--- config.mk ---
export PLATFORM = ihp-sg13g2
export DESIGN_NAME = bellek_kopyalayici
export DESIGN_NICKNAME = d
export VERILOG_FILES = /design/src/rtl/bellek_kopyalayici.sv
export SDC_FILE = /design/constraint.sdc
export NUM_CORES = 1
export LEC_CHECK = 0
export BUFFER_PORTS_ARGS = -buffer_cell sg13g2_buf_2
export CORE_ASPECT_RATIO = 1.2
export CORE_MARGIN = 18
export CORE_UTILIZATION = 40
export CTS_BUF_LIST = sg13g2_buf_8
export CTS_CLUSTER_SIZE = 4
export DETAILED_ROUTE_END_ITERATION = 10
export PLACE_DENSITY = 0.65
export SYNTH_ARGS = -nofsm -noshare
export SYNTH_HDL_FRONTEND = slang
export SYNTH_SLANG_ARGS = --single-unit
--- constraint.sdc ---
create_clock -name clk_i -period 4.1 [get_ports clk_i]
set_input_delay 1.23 -clock clk_i [delete_from_list [all_inputs] [get_ports clk_i]]
set_output_delay 1.23 -clock clk_i [all_outputs]
set_load 0.05 [all_outputs]
--- src/rtl/bellek_kopyalayici.sv ---
// Block copy/fill engine: sole master of a 256x32 single-port synchronous memory.
// Optional running checksum of written words is built when BELLEK_KOPYALAYICI_CHECKSUM_EN is defined.
`timescale 1ns/1ps

module bellek_kopyalayici #(
    parameter int AW = 8,
    parameter int DW = 32
) (
    input  logic          clk_i,
    input  logic          rst_i,
    input  logic          start_i,
    input  logic          mode_i,
    input  logic [AW-1:0] src_i,
    input  logic [AW-1:0] dst_i,
    input  logic [AW:0]   len_i,
    input  logic [DW-1:0] fill_val_i,
    output logic          busy_o,
    output logic          done_o,
    output logic [DW-1:0] sum_o,
    output logic [AW-1:0] mem_a_o,
    output logic [DW-1:0] mem_d_o,
    output logic          mem_we_o,
    input  logic [DW-1:0] mem_q_i
);

    typedef enum logic [1:0] {
        ST_IDLE = 2'd0,
        ST_RD   = 2'd1,
        ST_WR   = 2'd2,
        ST_FIN  = 2'd3
    } state_t;

    localparam logic [AW-1:0] A_ZERO   = {AW{1'b0}};
    localparam logic [AW-1:0] A_ONE    = {{(AW-1){1'b0}}, 1'b1};
    localparam logic [DW-1:0] D_ZERO   = {DW{1'b0}};
    localparam logic [AW:0]   LEN_ZERO = {(AW+1){1'b0}};

    state_t        state_q, state_d;
    logic          mode_q,  mode_d;
    logic [AW-1:0] src_q,   src_d;
    logic [AW-1:0] dst_q,   dst_d;
    logic [AW-1:0] last_q,  last_d;
    logic [AW-1:0] i_q,     i_d;
    logic [DW-1:0] fill_q,  fill_d;

    logic [AW-1:0] mem_a_s;
    logic [DW-1:0] mem_d_s;
    logic          mem_we_s;
    logic          accept_s;

    // Index of the final word; lengths of 256 and above all end at the top index.
    function automatic logic [AW-1:0] last_index(input logic [AW:0] len);
        logic [AW-1:0] r;
        if (len[AW]) begin
            r = {AW{1'b1}};
        end else begin
            r = len[AW-1:0] - A_ONE;
        end
        return r;
    endfunction

    assign accept_s = (state_q == ST_IDLE) && start_i;

    // Next-state, counter and operand-capture logic
    always_comb begin
        state_d = state_q;
        mode_d  = mode_q;
        src_d   = src_q;
        dst_d   = dst_q;
        last_d  = last_q;
        fill_d  = fill_q;
        i_d     = i_q;
        case (state_q)
            ST_IDLE: begin
                if (start_i) begin
                    mode_d = mode_i;
                    src_d  = src_i;
                    dst_d  = dst_i;
                    last_d = last_index(len_i);
                    fill_d = fill_val_i;
                    i_d    = A_ZERO;
                    if (len_i == LEN_ZERO) begin
                        state_d = ST_FIN;
                    end else if (mode_i) begin
                        state_d = ST_WR;
                    end else begin
                        state_d = ST_RD;
                    end
                end else begin
                    state_d = ST_IDLE;
                end
            end
            ST_RD: begin
                state_d = ST_WR;
            end
            ST_WR: begin
                i_d = i_q + A_ONE;
                if (i_q == last_q) begin
                    state_d = ST_FIN;
                end else if (mode_q) begin
                    state_d = ST_WR;
                end else begin
                    state_d = ST_RD;
                end
            end
            ST_FIN: begin
                state_d = ST_IDLE;
            end
            default: begin
                state_d = ST_IDLE;
            end
        endcase
    end

    // Memory pin decode; mem_q_i reaches mem_d only in a copy write cycle
    always_comb begin
        mem_a_s  = A_ZERO;
        mem_d_s  = D_ZERO;
        mem_we_s = 1'b0;
        case (state_q)
            ST_RD: begin
                mem_a_s = src_q + i_q;
            end
            ST_WR: begin
                mem_a_s  = dst_q + i_q;
                mem_we_s = 1'b1;
                if (mode_q) begin
                    mem_d_s = fill_q;
                end else begin
                    mem_d_s = mem_q_i;
                end
            end
            default: begin
                mem_a_s  = A_ZERO;
                mem_d_s  = D_ZERO;
                mem_we_s = 1'b0;
            end
        endcase
    end

    // State, counter and captured-operand registers
    always_ff @(posedge clk_i) begin
        if (rst_i) begin
            state_q <= ST_IDLE;
            mode_q  <= 1'b0;
            src_q   <= A_ZERO;
            dst_q   <= A_ZERO;
            last_q  <= A_ZERO;
            fill_q  <= D_ZERO;
            i_q     <= A_ZERO;
        end else begin
            state_q <= state_d;
            mode_q  <= mode_d;
            src_q   <= src_d;
            dst_q   <= dst_d;
            last_q  <= last_d;
            fill_q  <= fill_d;
            i_q     <= i_d;
        end
    end

    assign mem_a_o  = mem_a_s;
    assign mem_d_o  = mem_d_s;
    assign mem_we_o = mem_we_s;
    assign busy_o   = (state_q == ST_RD) || (state_q == ST_WR);
    assign done_o   = (state_q == ST_FIN);

`ifdef BELLEK_KOPYALAYICI_CHECKSUM_EN
    logic [DW-1:0] sum_q, sum_d;

    // Checksum next value: cleared on acceptance, accumulates every written word
    always_comb begin
        sum_d = sum_q;
        if (accept_s) begin
            sum_d = D_ZERO;
        end else if (state_q == ST_WR) begin
            sum_d = sum_q + mem_d_s;
        end else begin
            sum_d = sum_q;
        end
    end

    // Checksum register
    always_ff @(posedge clk_i) begin
        if (rst_i) begin
            sum_q <= D_ZERO;
        end else begin
            sum_q <= sum_d;
        end
    end

    assign sum_o = sum_q;
`else
    assign sum_o = D_ZERO;
`endif

endmodule

--- ihp-sg13g2_excerpts/config.mk ---
# Excerpt of ihp-sg13g2/config.mk
# A value set with ?= is a default, which the design's own settings replace.
export DONT_USE_CELLS += \
sg13g2_lgcp_1 \
sg13g2_sighold \
sg13g2_slgcp_1 \
sg13g2_dfrbp_2
export CORE_MARGIN ?= 17.5
export PLACE_DENSITY ?= 0.65
export MIN_ROUTING_LAYER    ?= Metal2
export MAX_ROUTING_LAYER    ?= Metal5
--- ihp-sg13g2_excerpts/tech.lef ---
# Excerpt of ihp-sg13g2/lef/sg13g2_tech.lef
LAYER Metal2
  TYPE ROUTING ;
  DIRECTION VERTICAL ;
  PITCH 0.48 ;
  WIDTH 0.20 ;
END Metal2
LAYER Metal3
  TYPE ROUTING ;
  DIRECTION HORIZONTAL ;
  PITCH 0.42 ;
  WIDTH 0.20 ;
END Metal3
LAYER Metal4
  TYPE ROUTING ;
  DIRECTION VERTICAL ;
  PITCH 0.48 ;
  WIDTH 0.20 ;
END Metal4
LAYER Metal5
  TYPE ROUTING ;
  DIRECTION HORIZONTAL ;
  PITCH 0.42 ;
  WIDTH 0.20 ;
END Metal5
# Excerpt of ihp-sg13g2/lef/sg13g2_stdcell.lef
SITE CoreSite
  CLASS CORE ;
  SIZE 0.48 BY 3.78 ;
END CoreSite
--- ihp-sg13g2_excerpts/setRC.tcl ---
# Excerpt of ihp-sg13g2/setRC.tcl
# Resistance in kohm and capacitance in pF, per um of wire. Final timing uses extracted values instead.
set_layer_rc -layer Metal2 -resistance 2.53519E-03 -capacitance 1.69121E-04
set_layer_rc -layer Metal3 -resistance 1.54329E-03 -capacitance 1.82832E-04
set_layer_rc -layer Metal4 -resistance 6.31424E-04 -capacitance 1.66454E-04
set_layer_rc -layer Metal5 -resistance 6.84051E-04 -capacitance 8.57431E-05
set_wire_rc -signal -resistance 2.07259E-03 -capacitance 1.73072E-04
set_wire_rc -clock -resistance 2.48603E-03 -capacitance 1.44812E-04
--- ihp-sg13g2_excerpts/cells.lib ---
/* An excerpt, not the whole library; the values are those that the flow read. It holds, for a
   selection of cell families, the type with the most instances after synthesis of the first run.
   Some cells of the worst setup path after layout of the first run are included. Some of that
   path's arcs have their delay table, with only the index points near the path's slews and loads.
   Everything else is left out. */
/* ihp-sg13g2/lib/sg13g2_stdcell_typ_1p20V_25C.lib */
library (sg13g2_stdcell_typ_1p20V_25C) {
  delay_model : table_lookup;
  capacitive_load_unit (1,pf);
  leakage_power_unit : "1pW";
  time_unit : "1ns";
  voltage_unit : "1V";
  nom_temperature : 25;
  nom_voltage : 1.2;
  operating_conditions (sg13g2_stdcell_typ_1p20V_25C) {
    process : 1;
    temperature : 25;
    voltage : 1.2;
  }
  lu_table_template (TIMING_DELAY_7x7ds1) {
    variable_1 : input_net_transition;
    variable_2 : total_output_net_capacitance;
  }
  cell (sg13g2_a21oi_1) {
    area : 9.072;
    cell_leakage_power : 114.477;
    pin (Y) {
      direction : "output";
      function : "!((A1*A2)+B1)";
      timing () {
        related_pin : "A2";
        timing_sense : negative_unate;
        timing_type : combinational;
        cell_rise (TIMING_DELAY_7x7ds1) {
          index_1 ("0.0186, 0.0966, 0.174");
          index_2 ("0.001, 0.0234");
          values ( \
            "0.0549455, 0.186451", \
            "0.0831245, 0.219637", \
            "0.100136, 0.247476" \
          );
        }
      }
    }
    pin (A1) {
      direction : "input";
      capacitance : 0.00301392;
      rise_capacitance : 0.00298592;
      fall_capacitance : 0.00304192;
    }
    pin (A2) {
      direction : "input";
      capacitance : 0.00304949;
      rise_capacitance : 0.00309582;
      fall_capacitance : 0.00300316;
    }
    pin (B1) {
      direction : "input";
      capacitance : 0.00287829;
      rise_capacitance : 0.0029488;
      fall_capacitance : 0.00280779;
    }
  }
  cell (sg13g2_buf_1) {
    area : 7.2576;
    cell_leakage_power : 110.317;
    pin (X) {
      direction : "output";
      function : "A";
    }
    pin (A) {
      direction : "input";
      capacitance : 0.00226339;
      rise_capacitance : 0.00229273;
      fall_capacitance : 0.00223405;
    }
  }
  cell (sg13g2_buf_2) {
    area : 9.072;
    pin (X) {
      direction : "output";
      function : "A";
      timing () {
        related_pin : "A";
        timing_sense : positive_unate;
        timing_type : combinational;
        cell_fall (TIMING_DELAY_7x7ds1) {
          index_1 ("0.0186, 0.0966");
          index_2 ("0.0468, 0.078, 0.1296");
          values ( \
            "0.122568, 0.157706, 0.215185", \
            "0.160149, 0.195372, 0.252816" \
          );
        }
      }
    }
    pin (A) {
      direction : "input";
      capacitance : 0.00261926;
      rise_capacitance : 0.002663;
      fall_capacitance : 0.00257552;
    }
  }
  cell (sg13g2_dfrbpq_1) {
    area : 48.9888;
    cell_leakage_power : 510.516;
    pin (Q) {
      direction : "output";
      function : "IQ";
      timing () {
        related_pin : "CLK";
        timing_sense : non_unate;
        timing_type : rising_edge;
        cell_rise (TIMING_DELAY_7x7ds1) {
          index_1 ("0.0186, 0.0966");
          index_2 ("0.001, 0.0234, 0.039");
          values ( \
            "0.156312, 0.221556, 0.264872", \
            "0.193883, 0.259702, 0.303134" \
          );
        }
      }
    }
    pin (CLK) {
      direction : "input";
      capacitance : 0.00276968;
      rise_capacitance : 0.00296935;
      fall_capacitance : 0.00253673;
    }
    pin (D) {
      direction : "input";
      capacitance : 0.00141962;
      rise_capacitance : 0.00140953;
      fall_capacitance : 0.00142972;
    }
    pin (RESET_B) {
      direction : "input";
      capacitance : 0.00508666;
      rise_capacitance : 0.00509659;
      fall_capacitance : 0.00507838;
    }
    ff (IQ,IQN) {
      clear : "RESET_B'";
      clocked_on : "CLK";
      next_state : "D";
    }
  }
  cell (sg13g2_inv_8) {
    area : 18.144;
    pin (Y) {
      direction : "output";
      function : "!(A)";
      timing () {
        related_pin : "A";
        timing_sense : negative_unate;
        timing_type : combinational;
        cell_rise (TIMING_DELAY_7x7ds1) {
          index_1 ("0.0966, 0.174");
          index_2 ("0.001, 0.1872, 0.312");
          values ( \
            "0.0300496, 0.127015, 0.172225", \
            "0.0366033, 0.160663, 0.211124" \
          );
        }
      }
    }
    pin (A) {
      direction : "input";
      capacitance : 0.0224507;
      rise_capacitance : 0.0228521;
      fall_capacitance : 0.0220493;
    }
  }
  cell (sg13g2_nand2_1) {
    area : 7.2576;
    cell_leakage_power : 81.2456;
    pin (Y) {
      direction : "output";
      function : "!(A*B)";
    }
    pin (A) {
      direction : "input";
      capacitance : 0.00288593;
      rise_capacitance : 0.00292764;
      fall_capacitance : 0.00284422;
    }
    pin (B) {
      direction : "input";
      capacitance : 0.00297812;
      rise_capacitance : 0.00309603;
      fall_capacitance : 0.0028602;
    }
  }
  cell (sg13g2_nand2b_2) {
    area : 14.5152;
    pin (Y) {
      direction : "output";
      function : "!(!A_N*B)";
      timing () {
        related_pin : "B";
        timing_sense : negative_unate;
        timing_type : combinational;
        cell_fall (TIMING_DELAY_7x7ds1) {
          index_1 ("0.0966, 0.174");
          index_2 ("0.001, 0.0468, 0.078");
          values ( \
            "0.0485484, 0.170376, 0.237851", \
            "0.0602434, 0.206255, 0.277839" \
          );
        }
      }
    }
    pin (A_N) {
      direction : "input";
      capacitance : 0.00219968;
      rise_capacitance : 0.00223209;
      fall_capacitance : 0.00216728;
    }
    pin (B) {
      direction : "input";
      capacitance : 0.00561566;
      rise_capacitance : 0.00570838;
      fall_capacitance : 0.00552294;
    }
  }
}
Use of the excerpt's cells after synthesis of the first run:

Instances and area
* nand2_1: count 188, total area 1364.4 µm²
* a21oi_1: count 90, total area 816.5 µm²
* buf_1: count 72, total area 522.5 µm²
* dfrbpq_1: count 67, total area 3282.2 µm²
* buf_2: count 2, total area 18.1 µm²
* inv_8: count 1, total area 18.1 µm²
* nand2b_2: count 1, total area 14.5 µm²
* types not in the excerpt (27): count 171, total area 1903.2 µm²
* total: count 592, total area 7939.7 µm²

Slew, load and delay along the final worst setup path of the first run:

Loads are pin plus wire capacitance. Wire resistance can move a delay away from a plain table lookup.

* kind: register to output
* launch clock arrival: 0.2218 ns

Arcs
* dfrbpq_1: pins CLK->Q, transitions rise->rise, wire delay to the input 0.0000 ns, input transition 0.0282 ns, output load 0.0369 pF, arc delay 0.2632 ns, arrival at the output 0.4850 ns
* nand2b_2: pins B->Y, transitions rise->fall, wire delay to the input 0.0007 ns, input transition 0.1546 ns, output load 0.0296 pF, arc delay 0.1445 ns, arrival at the output 0.6302 ns
* buf_1: pins A->X, transitions fall->fall, wire delay to the input 0.0002 ns, input transition 0.1205 ns, output load 0.0382 pF, arc delay 0.1816 ns, arrival at the output 0.8120 ns
* inv_8: pins A->Y, transitions fall->rise, wire delay to the input 0.0003 ns, input transition 0.1237 ns, output load 0.0410 pF, arc delay 0.0550 ns, arrival at the output 0.8674 ns
* buf_1: pins A->X, transitions rise->rise, wire delay to the input 0.0005 ns, input transition 0.0438 ns, output load 0.0434 pF, arc delay 0.1819 ns, arrival at the output 1.0497 ns
* mux2_1: pins S->X, transitions rise->fall, wire delay to the input 0.0001 ns, input transition 0.1817 ns, output load 0.0066 pF, arc delay 0.2111 ns, arrival at the output 1.2610 ns
* a21oi_1: pins A2->Y, transitions fall->rise, wire delay to the input 0.0000 ns, input transition 0.0441 ns, output load 0.0227 pF, arc delay 0.1928 ns, arrival at the output 1.4538 ns
* nor4_1: pins C->Y, transitions rise->fall, wire delay to the input 0.0002 ns, input transition 0.2092 ns, output load 0.0038 pF, arc delay 0.0935 ns, arrival at the output 1.5475 ns
* a221oi_1: pins A2->Y, transitions fall->rise, wire delay to the input 0.0000 ns, input transition 0.0634 ns, output load 0.0050 pF, arc delay 0.1721 ns, arrival at the output 1.7197 ns
* nand3_1: pins C->Y, transitions rise->fall, wire delay to the input 0.0000 ns, input transition 0.1323 ns, output load 0.0043 pF, arc delay 0.1122 ns, arrival at the output 1.8319 ns
* buf_2: pins A->X, transitions fall->fall, wire delay to the input 0.0000 ns, input transition 0.0700 ns, output load 0.0521 pF, arc delay 0.1529 ns, arrival at the output 1.9848 ns

* arrival: 1.9855 ns
* data required time: 2.8700 ns
* setup slack: 0.8845 ns

==> results of run 1 <==
## Yosys cell counts (7+ instances only)
library cell	n	share of area, %
sg13g2_nand2_1	188	17
sg13g2_a21oi_1	90	10
sg13g2_buf_1	72	6.6
sg13g2_dfrbpq_1	67	41
sg13g2_nor2_1	33	3.0
sg13g2_nor3_1	20	2.3
sg13g2_mux2_1	16	3.7
sg13g2_xor2_1	13	2.4
sg13g2_inv_1	11	0.75
sg13g2_xnor2_1	8	1.5
sg13g2_and2_1	7	0.80
## worst reg2reg max path, delay by kind of cell, from the launching register on
family                 cells  stage delay, ps
DFF                        1             260
and+or+nand+nor            3             300
buffers and inverters      4             780
AOI/OAI and AO/OA          1              80
## layer usage
layer	track usage (%)	routed length, µm	vias to the layer above
Metal2	19.5	9980	1820
Metal1	-	-	2313
Metal5	0	0	-
Metal3	12.0	7710	18
Metal4	0	81	0
## metrics by stage
stage | area [µm²] | utilization [%]
after floorplan | 8640 | -
after global placement | 9600 | 49.5
after detailed placement | 9600 | 49.5
after CTS | 10100 | 52.0
after global routing | 10100 | 52.0
final | 10100 | 52.0
## cell type report
class	instances	area, µm²
inverters	12	78.0
fillers	1168	9310
multi-input cells	433	3950
clock buffers	17	401
repair buffers	183	1570
clock inverters	13	70.8
tie cells	99	719
flip-flops and latches	67	3280
## flip-flops by register name, summed over array words and instances (netlist names)
signal / flops
dst_q: 8
fill_q: 32
i_q: 8
last_q: 8
mode_q: 1
src_q: 8
state_q: 2
## power by group through the flow
stage	Combinational, mW	Clock (mW)	Sequential (mW)
3_5_place_dp	0.277	0	0.968
4_1_cts	0.278	0.510	0.960
3_3_place_gp	0.273	0	0.967
2_1_floorplan	0.208	0	0.959
6_report	0.279	0.498	0.960
5_1_grt	0.308	0.540	0.963
## path summary, 6_finish.rpt
| kind | cells past startpoint | slack, ps | from | endpoint |
|---|---|---|---|---|
| worst max-delay path | 10 | 880 | state_q[1] | mem_a_o[5] |
| worst min-delay path | 2 | 300 | src_q[7] | src_q[7] |
| worst max register to register | 8 | 2570 | state_q[1] | fill_q[30] |
| worst min register to register | 2 | 300 | src_q[7] | src_q[7] |
## kinds of logic after synthesis
kind of cell	Yosys count
AOI/OAI and AO/OA	111
DFF	67
muxes	20
buffers and inverters	90
xor gates and xnor gates	21
and+or+nand+nor	281
other	2
==> impl_metrics.xml, run 1 <==
<?xml version="1.0" encoding="UTF-8"?>
<metrics>
  <group name="outcome">
    <metric name="outcome" unit="">complete, but fails checks</metric>
    <metric name="failing_checks" unit="">fanout limit</metric>
  </group>
  <group name="setup_path">
    <metric name="worst_setup_path_end_kind" unit="">output pin</metric>
    <metric name="cp_data_required_time" unit="ps">2870</metric>
    <metric name="critPathArrivalTime" unit="ps">1990</metric>
    <metric name="cpMaxStageDelayCell" unit="">sg13g2_dfrbpq_1</metric>
    <metric name="max_stage_delay" unit="ps">260</metric>
    <metric name="timing.critical_path.max_delay_family" unit="">buffers and inverters</metric>
    <metric name="worstSetupStartpointType" unit="">register</metric>
    <metric name="buffers_and_inverters_on_the_worst_path" unit="">4</metric>
    <metric name="crit_fanout" unit="">8</metric>
    <metric name="timing.critical_path.cells" unit="">nand2b_2 &gt; buf_1 &gt; inv_8 &gt; buf_1 &gt; mux2_1 &gt; a21oi_1 &gt; nor4_1 &gt; a221oi_1 &gt; nand3_1 &gt; buf_2</metric>
    <metric name="timing_worst_setup_path_type" unit="">register to output pin</metric>
    <metric name="critPathMostFrequentCell" unit="">sg13g2_buf_1</metric>
  </group>
  <group name="cells_and_area">
    <metric name="antenna-diode-count" unit="">0</metric>
    <metric name="finish.net_count" unit="">906</metric>
    <metric name="layout-drive-gt1-share" unit="%">19.4</metric>
    <metric name="most-common-layout-cells" unit="">188 x sg13g2_nand2_1, 135 x sg13g2_buf_2, 90 x sg13g2_a21oi_1</metric>
    <metric name="post_route_non_filler_standard_cell_count" unit="">824</metric>
    <metric name="flow.area_growth_from_synthesis" unit="%">26.9</metric>
    <metric name="most_frequent_standard_cell_in_the_layout_excluding_fill_and_tap_cells" unit="">sg13g2_nand2_1</metric>
  </group>
  <group name="power_and_ir_drop">
    <metric name="total_chip_power" unit="mW">1.74</metric>
    <metric name="power.switching_fraction" unit="%">22.6</metric>
    <metric name="p_int" unit="mW">1.34</metric>
    <metric name="p_switching" unit="mW">0.392</metric>
    <metric name="power.combinational.fraction" unit="%">16.1</metric>
    <metric name="clockPowerShare" unit="%">28.7</metric>
    <metric name="leakage" unit="nW">621</metric>
    <metric name="power_density" unit="mW/mm²">172</metric>
    <metric name="seq_power_share" unit="%">55.3</metric>
    <metric name="vdd_drop_max" unit="µV">4520</metric>
  </group>
  <group name="grt">
    <metric name="pin_count_of_the_biggest_net_entering_global_routing" unit="">17</metric>
    <metric name="grt_usage" unit="%">7.71</metric>
    <metric name="number_of_global_route_vias_before_repair" unit="">4323</metric>
    <metric name="grt-ovfl-total" unit="">0</metric>
    <metric name="grt_pass1_wl" unit="mm">27.7</metric>
    <metric name="initial_antenna_violation_count" unit="">0</metric>
  </group>
  <group name="synth">
    <metric name="synth-compound-area-share" unit="%">13.4</metric>
    <metric name="synth_simple_gate_area_share" unit="%">27.8</metric>
    <metric name="syn_inst" unit="">592</metric>
    <metric name="multiplexer_share_of_the_synthesized_area" unit="%">4.66</metric>
    <metric name="yosys_register_bits" unit="">67</metric>
    <metric name="synth.yosys.warnings" unit="">1</metric>
    <metric name="largest_family_of_logic_cells_by_synthesized_area" unit="">simple AND/OR/NAND/NOR gates</metric>
    <metric name="fraction_of_the_yosys_area_taken_by_sequential_cells" unit="%">41.3</metric>
    <metric name="netlist_area" unit="mm²">0.00794</metric>
    <metric name="synth_cell_types" unit="">34</metric>
    <metric name="synth.avg_cell_area" unit="µm²">13.4</metric>
    <metric name="synth_flop_cell" unit="">sg13g2_dfrbpq_1</metric>
    <metric name="synth-xor-area-share" unit="%">3.84</metric>
  </group>
  <group name="floorplanning">
    <metric name="die_area" unit="mm²">0.0313</metric>
    <metric name="row_count" unit="">40</metric>
    <metric name="fp.dieH" unit="µm">190</metric>
    <metric name="n_tap_cell" unit="">0</metric>
    <metric name="die_width" unit="µm">165</metric>
    <metric name="initial_core_util" unit="%">41.0</metric>
    <metric name="core_outline_area" unit="mm²">0.0194</metric>
    <metric name="pin_count" unit="">168</metric>
  </group>
  <group name="cts">
    <metric name="postCtsSetupBuffers" unit="">0</metric>
    <metric name="clk_transition_reported_paths" unit="ps">30</metric>
    <metric name="cts_buffers" unit="">17</metric>
    <metric name="clkSinkCount" unit="">67</metric>
    <metric name="cts-hold-fix-buffers" unit="">0</metric>
    <metric name="clock_tree.htree_level_count" unit="">4</metric>
    <metric name="number_of_buffers_on_the_longest_clock_path" unit="">2</metric>
    <metric name="cts.root.buffer_cell" unit="">sg13g2_buf_8</metric>
    <metric name="tritoncts" unit="">done</metric>
    <metric name="clkLatencyLatePin" unit="ps">220</metric>
    <metric name="post_cts_resize_count" unit="">0</metric>
  </group>
  <group name="place">
    <metric name="hpwl" unit="mm">15.2</metric>
    <metric name="gpl.final_weighted_congestion" unit="">0.607</metric>
    <metric name="placement.io_buffers" unit="">135</metric>
    <metric name="dp_cells" unit="">794</metric>
    <metric name="dp_slack" unit="ps">1140</metric>
  </group>
  <group name="routing">
    <metric name="number_of_iterations_in_the_first_detailed_routing_pass" unit="">4</metric>
    <metric name="route.detailed.wl_per_inst" unit="µm">21.6</metric>
    <metric name="totalWireLength" unit="mm">17.8</metric>
    <metric name="dr_total_vias" unit="">4151</metric>
    <metric name="drt_first_iter_violations" unit="">135</metric>
    <metric name="post_route_drc_violation_count" unit="">0</metric>
    <metric name="route.detailed.vias_per_inst" unit="">5.04</metric>
    <metric name="drt.antenna.violating_nets" unit="">0</metric>
  </group>
  <group name="min_path">
    <metric name="hold_path_class" unit="">register to register</metric>
  </group>
  <group name="timing">
    <metric name="setup_viol" unit="">0</metric>
    <metric name="fanout_violations" unit="">1</metric>
    <metric name="timing.clock.skew" unit="ps">4.69</metric>
    <metric name="number_of_max_slew_violations_in_the_final_report" unit="">0</metric>
    <metric name="max-slew-margin-rel" unit="%">89.1</metric>
    <metric name="tightestPinTransition" unit="ps">273</metric>
    <metric name="fin_worst_hold_slack" unit="ps">296</metric>
    <metric name="period_minus_slack" unit="ps">3220</metric>
    <metric name="setup_tns" unit="ps">0</metric>
    <metric name="timing.final.crit_share" unit="%">78.4</metric>
    <metric name="final_critical_path_setup_slack" unit="ps">884</metric>
    <metric name="timing.fmax" unit="MHz">311</metric>
    <metric name="grt_setup_unrepaired" unit="">no</metric>
    <metric name="finalHoldViolations" unit="">0</metric>
  </group>
  <group name="flow_run">
    <metric name="timing.max_cap.violations" unit="">0</metric>
  </group>
</metrics>
Note: power is estimated with default switching activity, not from simulation.
==> run 2, diff against run 1 <==
--- a/config.mk
+++ b/config.mk
@@ -12,7 +12,7 @@
 export CTS_BUF_LIST = sg13g2_buf_8
 export CTS_CLUSTER_SIZE = 4
 export DETAILED_ROUTE_END_ITERATION = 10
-export PLACE_DENSITY = 0.65
+export PLACE_DENSITY = 0.68
 export SYNTH_ARGS = -nofsm -noshare
 export SYNTH_HDL_FRONTEND = slang
 export SYNTH_SLANG_ARGS = --single-unit
==> constraint.sdc (replaced) <==
create_clock -name clk_i -period 2.8 [get_ports clk_i]
set_input_delay 0.84 -clock clk_i [delete_from_list [all_inputs] [get_ports clk_i]]
set_output_delay 0.84 -clock clk_i [all_outputs]
set_load 0.05 [all_outputs]
==> run 2 against run 1 <==
Global-route usage rose by 0.15 points. Wire length rose by 1.4%. Register-to-register slack got worse by 1300 ps. Highest routed layer unchanged. Worst setup slack got worse by 730 ps. Total power rose by 47%. The flow still finishes with violations (fanout limit). Hold slack got worse by 2.2 ps.
==> impl_metrics.xml, run 2 (synthesized netlist as in run 1, its figures left out) <==
<?xml version="1.0" encoding="UTF-8"?>
<metrics>
  <group name="outcome">
    <metric name="outcome" unit="">complete, but fails checks</metric>
    <metric name="failing_checks" unit="">fanout limit</metric>
  </group>
  <group name="floorplanning">
    <metric name="row_count" unit="">40</metric>
    <metric name="pin_count" unit="">168</metric>
    <metric name="die_area" unit="mm²">0.0313</metric>
    <metric name="die_width" unit="µm">165</metric>
    <metric name="core_outline_area" unit="mm²">0.0194</metric>
    <metric name="n_tap_cell" unit="">0</metric>
    <metric name="fp.dieH" unit="µm">190</metric>
    <metric name="initial_core_util" unit="%">41.0</metric>
  </group>
  <group name="setup_path">
    <metric name="crit_fanout" unit="">7</metric>
    <metric name="cp_data_required_time" unit="ps">1960</metric>
    <metric name="buffers_and_inverters_on_the_worst_path" unit="">2</metric>
    <metric name="timing.critical_path.cells" unit="">nand2b_2 &gt; buf_1 &gt; mux2_2 &gt; a221oi_1 &gt; a21oi_2 &gt; a22oi_1 &gt; mux2_1 &gt; buf_2</metric>
    <metric name="worstSetupStartpointType" unit="">register</metric>
    <metric name="max_stage_delay" unit="ps">260</metric>
    <metric name="cpMaxStageDelayCell" unit="">sg13g2_a221oi_1</metric>
    <metric name="critPathArrivalTime" unit="ps">1810</metric>
    <metric name="timing_worst_setup_path_type" unit="">register to output pin</metric>
    <metric name="worst_setup_path_end_kind" unit="">output pin</metric>
    <metric name="timing.critical_path.max_delay_family" unit="">compound AO/OA/AOI/OAI gates</metric>
  </group>
  <group name="cells_and_area">
    <metric name="largest_register_ff_count" unit="">32</metric>
    <metric name="fillCellCount" unit="">1184</metric>
    <metric name="layout-drive-gt1-share" unit="%">19.4</metric>
    <metric name="registers.top_by_ff_count" unit="">fill_q</metric>
    <metric name="finish.net_count" unit="">914</metric>
    <metric name="most_frequent_standard_cell_in_the_layout_excluding_fill_and_tap_cells" unit="">sg13g2_nand2_1</metric>
    <metric name="most-common-layout-cells" unit="">188 x sg13g2_nand2_1, 136 x sg13g2_buf_2, 90 x sg13g2_a21oi_1</metric>
    <metric name="antenna-diode-count" unit="">0</metric>
    <metric name="flow.area_growth_from_synthesis" unit="%">27.6</metric>
    <metric name="post_route_non_filler_standard_cell_count" unit="">832</metric>
  </group>
  <group name="timing">
    <metric name="finalHoldViolations" unit="">0</metric>
    <metric name="tightestPinTransition" unit="ps">259</metric>
    <metric name="max-slew-margin-rel" unit="%">89.7</metric>
    <metric name="setup_viol" unit="">0</metric>
    <metric name="grt_setup_unrepaired" unit="">no</metric>
    <metric name="period_minus_slack" unit="ps">2650</metric>
    <metric name="timing.fmax" unit="MHz">378</metric>
    <metric name="fanout_violations" unit="">1</metric>
    <metric name="setup_tns" unit="ps">0</metric>
    <metric name="number_of_max_slew_violations_in_the_final_report" unit="">0</metric>
    <metric name="timing.final.crit_share" unit="%">94.5</metric>
    <metric name="timing.clock.skew" unit="ps">6.56</metric>
  </group>
  <group name="min_path">
    <metric name="hold_path_class" unit="">register to register</metric>
  </group>
  <group name="routing">
    <metric name="totalWireLength" unit="mm">18.0</metric>
    <metric name="number_of_iterations_in_the_first_detailed_routing_pass" unit="">4</metric>
    <metric name="route.detailed.vias_per_inst" unit="">5.10</metric>
    <metric name="drt_first_iter_violations" unit="">244</metric>
    <metric name="post_route_drc_violation_count" unit="">0</metric>
    <metric name="drt.antenna.violating_nets" unit="">0</metric>
    <metric name="route.detailed.wl_per_inst" unit="µm">21.7</metric>
    <metric name="dr_total_vias" unit="">4240</metric>
  </group>
  <group name="place">
    <metric name="dp_cells" unit="">799</metric>
    <metric name="hpwl" unit="mm">15.2</metric>
    <metric name="placement.io_buffers" unit="">135</metric>
    <metric name="gpl.final_weighted_congestion" unit="">0.591</metric>
  </group>
  <group name="grt">
    <metric name="initial_antenna_violation_count" unit="">0</metric>
    <metric name="pin_count_of_the_biggest_net_entering_global_routing" unit="">17</metric>
    <metric name="metal2_usage" unit="%">20.5</metric>
    <metric name="number_of_global_route_vias_before_repair" unit="">4339</metric>
    <metric name="metal4_usage" unit="%">0.0143</metric>
    <metric name="grt-ovfl-total" unit="">0</metric>
    <metric name="grt_pass1_wl" unit="mm">28.0</metric>
    <metric name="grt_usage" unit="%">7.86</metric>
    <metric name="global_routing_s_busiest_layer" unit="">Metal2</metric>
    <metric name="global_route.usage.metal3" unit="%">11.8</metric>
  </group>
  <group name="cts">
    <metric name="clkLatencyLatePin" unit="ps">230</metric>
    <metric name="clk_transition_reported_paths" unit="ps">30</metric>
    <metric name="clkSinkCount" unit="">67</metric>
    <metric name="number_of_buffers_on_the_longest_clock_path" unit="">2</metric>
    <metric name="cts_buffers" unit="">17</metric>
    <metric name="clock_tree.htree_level_count" unit="">4</metric>
    <metric name="cts-hold-fix-buffers" unit="">0</metric>
    <metric name="tritoncts" unit="">done</metric>
    <metric name="cts.root.buffer_cell" unit="">sg13g2_buf_8</metric>
  </group>
  <group name="power_and_ir_drop">
    <metric name="vdd_drop_max" unit="µV">5360</metric>
    <metric name="leakage" unit="nW">614</metric>
    <metric name="power_density" unit="mW/mm²">252</metric>
  </group>
  <group name="flow_run">
    <metric name="timing.max_cap.violations" unit="">0</metric>
  </group>
</metrics>
==> run 2: report_power, final <==
group	internal, mW	switching [mW]
combinational	0.139	0.276
clock	0.455	0.279
sequential	1.38	0.0274
total	1.97	0.582
==> run 2: worst paths after layout <==
kind	endpoint	start	slack (ps)	depth (start not counted)
max reg2reg	i_q[7]	state_q[1]	1310	7
max	mem_a_o[7]	state_q[0]	150	8
min	fill_q[13]	fill_q[13]	290	2
min reg2reg	fill_q[13]	fill_q[13]	290	2
==> run 2: final cells by class <==
type	count	area, µm²	share of cell area [%]
tie	99	719	7.09
clock inverter	13	70.8	0.698
sequential	67	3280	32.4
clock buffer	17	401	3.96
multi-input combinational	433	3950	39.0
inverter	12	78.0	0.770
timing repair buffer	191	1630	16.1
==> run 2: timing repair <==
| item | 4_1_cts | 5_1_grt |
|---|---|---|
| resized for setup | 0 | 1 |
| setup buffers | 0 | 3 |
| setup endpoints to repair | 0 | 4 |
==> run 2: worst register-to-register path, delay by kind of cell (launching register included) <==
kind | cells | stage delay [ps]
mux | 1 | 150
flops | 1 | 260
simple gates | 5 | 770
buf+inv | 1 | 190
==> run 2: per-layer routing <==
layer	part of all wire, %	wire, µm
Metal2	56	10200
Metal3	41	7450
Metal4	2.3	421
Metal5	0	0
==> run 2: through the flow <==
step	total power [mW]	worst slack (ps)	instance area, µm²	util [%]	hold WS (ps)
after floorplan	1.71	454	8640	-	277
after global placement	1.82	338	9640	49.7	287
after detailed placement	1.83	299	9640	49.7	289
after CTS	2.57	39.3	10100	52.2	297
after global routing	2.66	5.07	10100	52.3	311
final	2.55	153	10100	52.3	294
==> run 3, diff against run 2 <==
--- a/config.mk
+++ b/config.mk
@@ -6,7 +6,7 @@
 export NUM_CORES = 1
 export LEC_CHECK = 0
 export BUFFER_PORTS_ARGS = -buffer_cell sg13g2_buf_2
-export CORE_ASPECT_RATIO = 1.2
+export CORE_ASPECT_RATIO = 1.25
 export CORE_MARGIN = 18
 export CORE_UTILIZATION = 40
 export CTS_BUF_LIST = sg13g2_buf_8
==> run 3 against run 2 <==
The run still ends with fanout limit unresolved. Critical path depth increased by 2. Cell count increased by 0.12%. Sequential power about the same. Highest routed layer unchanged.
==> impl_metrics.xml, run 3 (synthesized netlist as in run 1, its figures left out) <==
<?xml version="1.0" encoding="UTF-8"?>
<metrics>
  <group name="routing">
    <metric name="dr_total_vias" unit="">4275</metric>
    <metric name="number_of_iterations_in_the_first_detailed_routing_pass" unit="">4</metric>
    <metric name="totalWireLength" unit="mm">18.6</metric>
    <metric name="route.detailed.wl_per_inst" unit="µm">22.3</metric>
    <metric name="route.detailed.vias_per_inst" unit="">5.13</metric>
    <metric name="drt_first_iter_violations" unit="">187</metric>
    <metric name="post_route_drc_violation_count" unit="">0</metric>
    <metric name="drt.antenna.violating_nets" unit="">0</metric>
  </group>
  <group name="grt">
    <metric name="grt_pass1_wl" unit="mm">28.7</metric>
    <metric name="initial_antenna_violation_count" unit="">0</metric>
    <metric name="pin_count_of_the_biggest_net_entering_global_routing" unit="">17</metric>
    <metric name="number_of_global_route_vias_before_repair" unit="">4376</metric>
    <metric name="grt-ovfl-total" unit="">0</metric>
    <metric name="grt_usage" unit="%">8.12</metric>
  </group>
  <group name="cts">
    <metric name="cts.root.buffer_cell" unit="">sg13g2_buf_8</metric>
    <metric name="clkSinkCount" unit="">67</metric>
    <metric name="cts_buffers" unit="">17</metric>
    <metric name="clock_tree.htree_level_count" unit="">4</metric>
    <metric name="number_of_buffers_on_the_longest_clock_path" unit="">2</metric>
    <metric name="clk_transition_reported_paths" unit="ps">30</metric>
    <metric name="tritoncts" unit="">done</metric>
    <metric name="clkLatencyLatePin" unit="ps">230</metric>
  </group>
  <group name="floorplanning">
    <metric name="n_tap_cell" unit="">0</metric>
    <metric name="row_count" unit="">41</metric>
    <metric name="die_area" unit="mm²">0.0314</metric>
    <metric name="core_outline_area" unit="mm²">0.0195</metric>
    <metric name="die_width" unit="µm">162</metric>
    <metric name="fp.dieH" unit="µm">194</metric>
    <metric name="pin_count" unit="">168</metric>
    <metric name="initial_core_util" unit="%">40.7</metric>
  </group>
  <group name="timing">
    <metric name="fanout_violations" unit="">1</metric>
    <metric name="timing.clock.skew" unit="ps">4.25</metric>
    <metric name="timing.final.crit_share" unit="%">93.9</metric>
    <metric name="fin_worst_hold_slack" unit="ps">294</metric>
    <metric name="setup_viol" unit="">0</metric>
    <metric name="number_of_max_slew_violations_in_the_final_report" unit="">0</metric>
    <metric name="setup_tns" unit="ps">0</metric>
    <metric name="grt_setup_unrepaired" unit="">no</metric>
    <metric name="max-slew-margin-rel" unit="%">91.0</metric>
    <metric name="tightestPinTransition" unit="ps">225</metric>
    <metric name="period_minus_slack" unit="ps">2630</metric>
    <metric name="finalHoldViolations" unit="">0</metric>
    <metric name="timing.fmax" unit="MHz">380</metric>
  </group>
  <group name="outcome">
    <metric name="failing_checks" unit="">fanout limit</metric>
    <metric name="outcome" unit="">complete, but fails checks</metric>
  </group>
  <group name="min_path">
    <metric name="hold_path_class" unit="">register to register</metric>
  </group>
  <group name="cells_and_area">
    <metric name="flow.area_growth_from_synthesis" unit="%">27.7</metric>
    <metric name="final_cell_utilization_of_the_core" unit="%">52.0</metric>
    <metric name="multi_input_area" unit="mm²">0.00395</metric>
    <metric name="antenna-diode-count" unit="">0</metric>
    <metric name="most_frequent_standard_cell_in_the_layout_excluding_fill_and_tap_cells" unit="">sg13g2_nand2_1</metric>
    <metric name="layout-drive-gt1-share" unit="%">19.4</metric>
    <metric name="most-common-layout-cells" unit="">188 x sg13g2_nand2_1, 137 x sg13g2_buf_2, 90 x sg13g2_a21oi_1</metric>
    <metric name="registers.top_by_ff_count" unit="">fill_q</metric>
    <metric name="largest_register_ff_count" unit="">32</metric>
    <metric name="fillCellCount" unit="">1216</metric>
    <metric name="final-seq-area" unit="mm²">0.00328</metric>
    <metric name="finish.net_count" unit="">915</metric>
  </group>
  <group name="setup_path">
    <metric name="cp_data_required_time" unit="ps">1960</metric>
    <metric name="worstSetupStartpointType" unit="">register</metric>
    <metric name="crit_fanout" unit="">8</metric>
    <metric name="critPathArrivalTime" unit="ps">1790</metric>
    <metric name="timing_worst_setup_path_type" unit="">register to output pin</metric>
    <metric name="worst_setup_path_end_kind" unit="">output pin</metric>
  </group>
  <group name="place">
    <metric name="gpl.final_weighted_congestion" unit="">0.593</metric>
    <metric name="placement.io_buffers" unit="">135</metric>
    <metric name="hpwl" unit="mm">15.8</metric>
  </group>
  <group name="power_and_ir_drop">
    <metric name="clockPowerShare" unit="%">28.5</metric>
    <metric name="vdd_drop_max" unit="µV">4910</metric>
    <metric name="p_int" unit="mW">1.97</metric>
    <metric name="leakage" unit="nW">618</metric>
    <metric name="seq_power_share" unit="%">55.2</metric>
    <metric name="power_density" unit="mW/mm²">251</metric>
    <metric name="total_chip_power" unit="mW">2.55</metric>
    <metric name="power.combinational.fraction" unit="%">16.3</metric>
    <metric name="power.switching_fraction" unit="%">22.6</metric>
    <metric name="p_switching" unit="mW">0.575</metric>
  </group>
  <group name="flow_run">
    <metric name="timing.max_cap.violations" unit="">0</metric>
  </group>
</metrics>
run 3: timing repair:
action                     4_1_cts  5_1_grt
gates resized for setup          0        1
hold buffers                     0        0
setup buffers                    0        4
setup endpoints to repair        0        4
run 3: worst max-delay path, stage by stage (launching register included):
cell and delay, ps:
sg13g2_dfrbpq_1 260, sg13g2_nand2b_2 160, sg13g2_inv_8 60, sg13g2_buf_2 130
sg13g2_buf_1 110, sg13g2_mux2_2 210, sg13g2_a221oi_1 200, sg13g2_nor2_1 90
sg13g2_nand2_1 50, sg13g2_and4_1 150, sg13g2_buf_2 150
run 3: worst paths after layout:
check	cells after the start	slack, ps	end	startpoint
setup / recovery	10	170	mem_a_o[6]	state_q[1]
setup reg to reg	7	1400	fill_q[26]	state_q[1]
hold reg to reg	2	290	fill_q[15]	fill_q[15]
hold / removal	2	290	fill_q[15]	fill_q[15]
run 3: power groups by stage:
stage | clock [mW] | sequential (mW) | combinational [mW]
CTS | 0.745 | 1.41 | 0.412
floorplan | 0 | 1.40 | 0.305
detailed placement | 0 | 1.42 | 0.411
global placement | 0 | 1.42 | 0.403
global route | 0.789 | 1.41 | 0.457
finish | 0.727 | 1.41 | 0.415
run 3: cell type report:
type	instances	share of cell area, %
Tie cell	99	7.09
Timing Repair Buffer	192	16.2
Sequential cell	67	32.4
Multi-Input combinational cell	433	38.9
Clock buffer	17	3.95
Clock inverter	13	0.698
Inverter	12	0.769
run 3: through the flow:
| step | std cells | setup WS [ps] | cell area (µm²) |
|---|---|---|---|
| floorplan | 689 | 454 | 8640 |
| global placement | 799 | 359 | 9640 |
| detailed placement | 799 | 280 | 9640 |
| CTS | 829 | 29.5 | 10100 |
| global route | 833 | 30.0 | 10100 |
| finish | 833 | 170 | 10100 |
run 3: metal layers:
| metal | vias to the layer above | GRT usage, % | wire length, µm |
|---|---|---|---|
| Metal1 | 2334 | - | - |
| Metal5 | - | 0 | 0 |
| Metal3 | 120 | 11.7 | 7630 |
| Metal2 | 1821 | 22.0 | 10400 |
| Metal4 | 0 | 0.0733 | 558 |
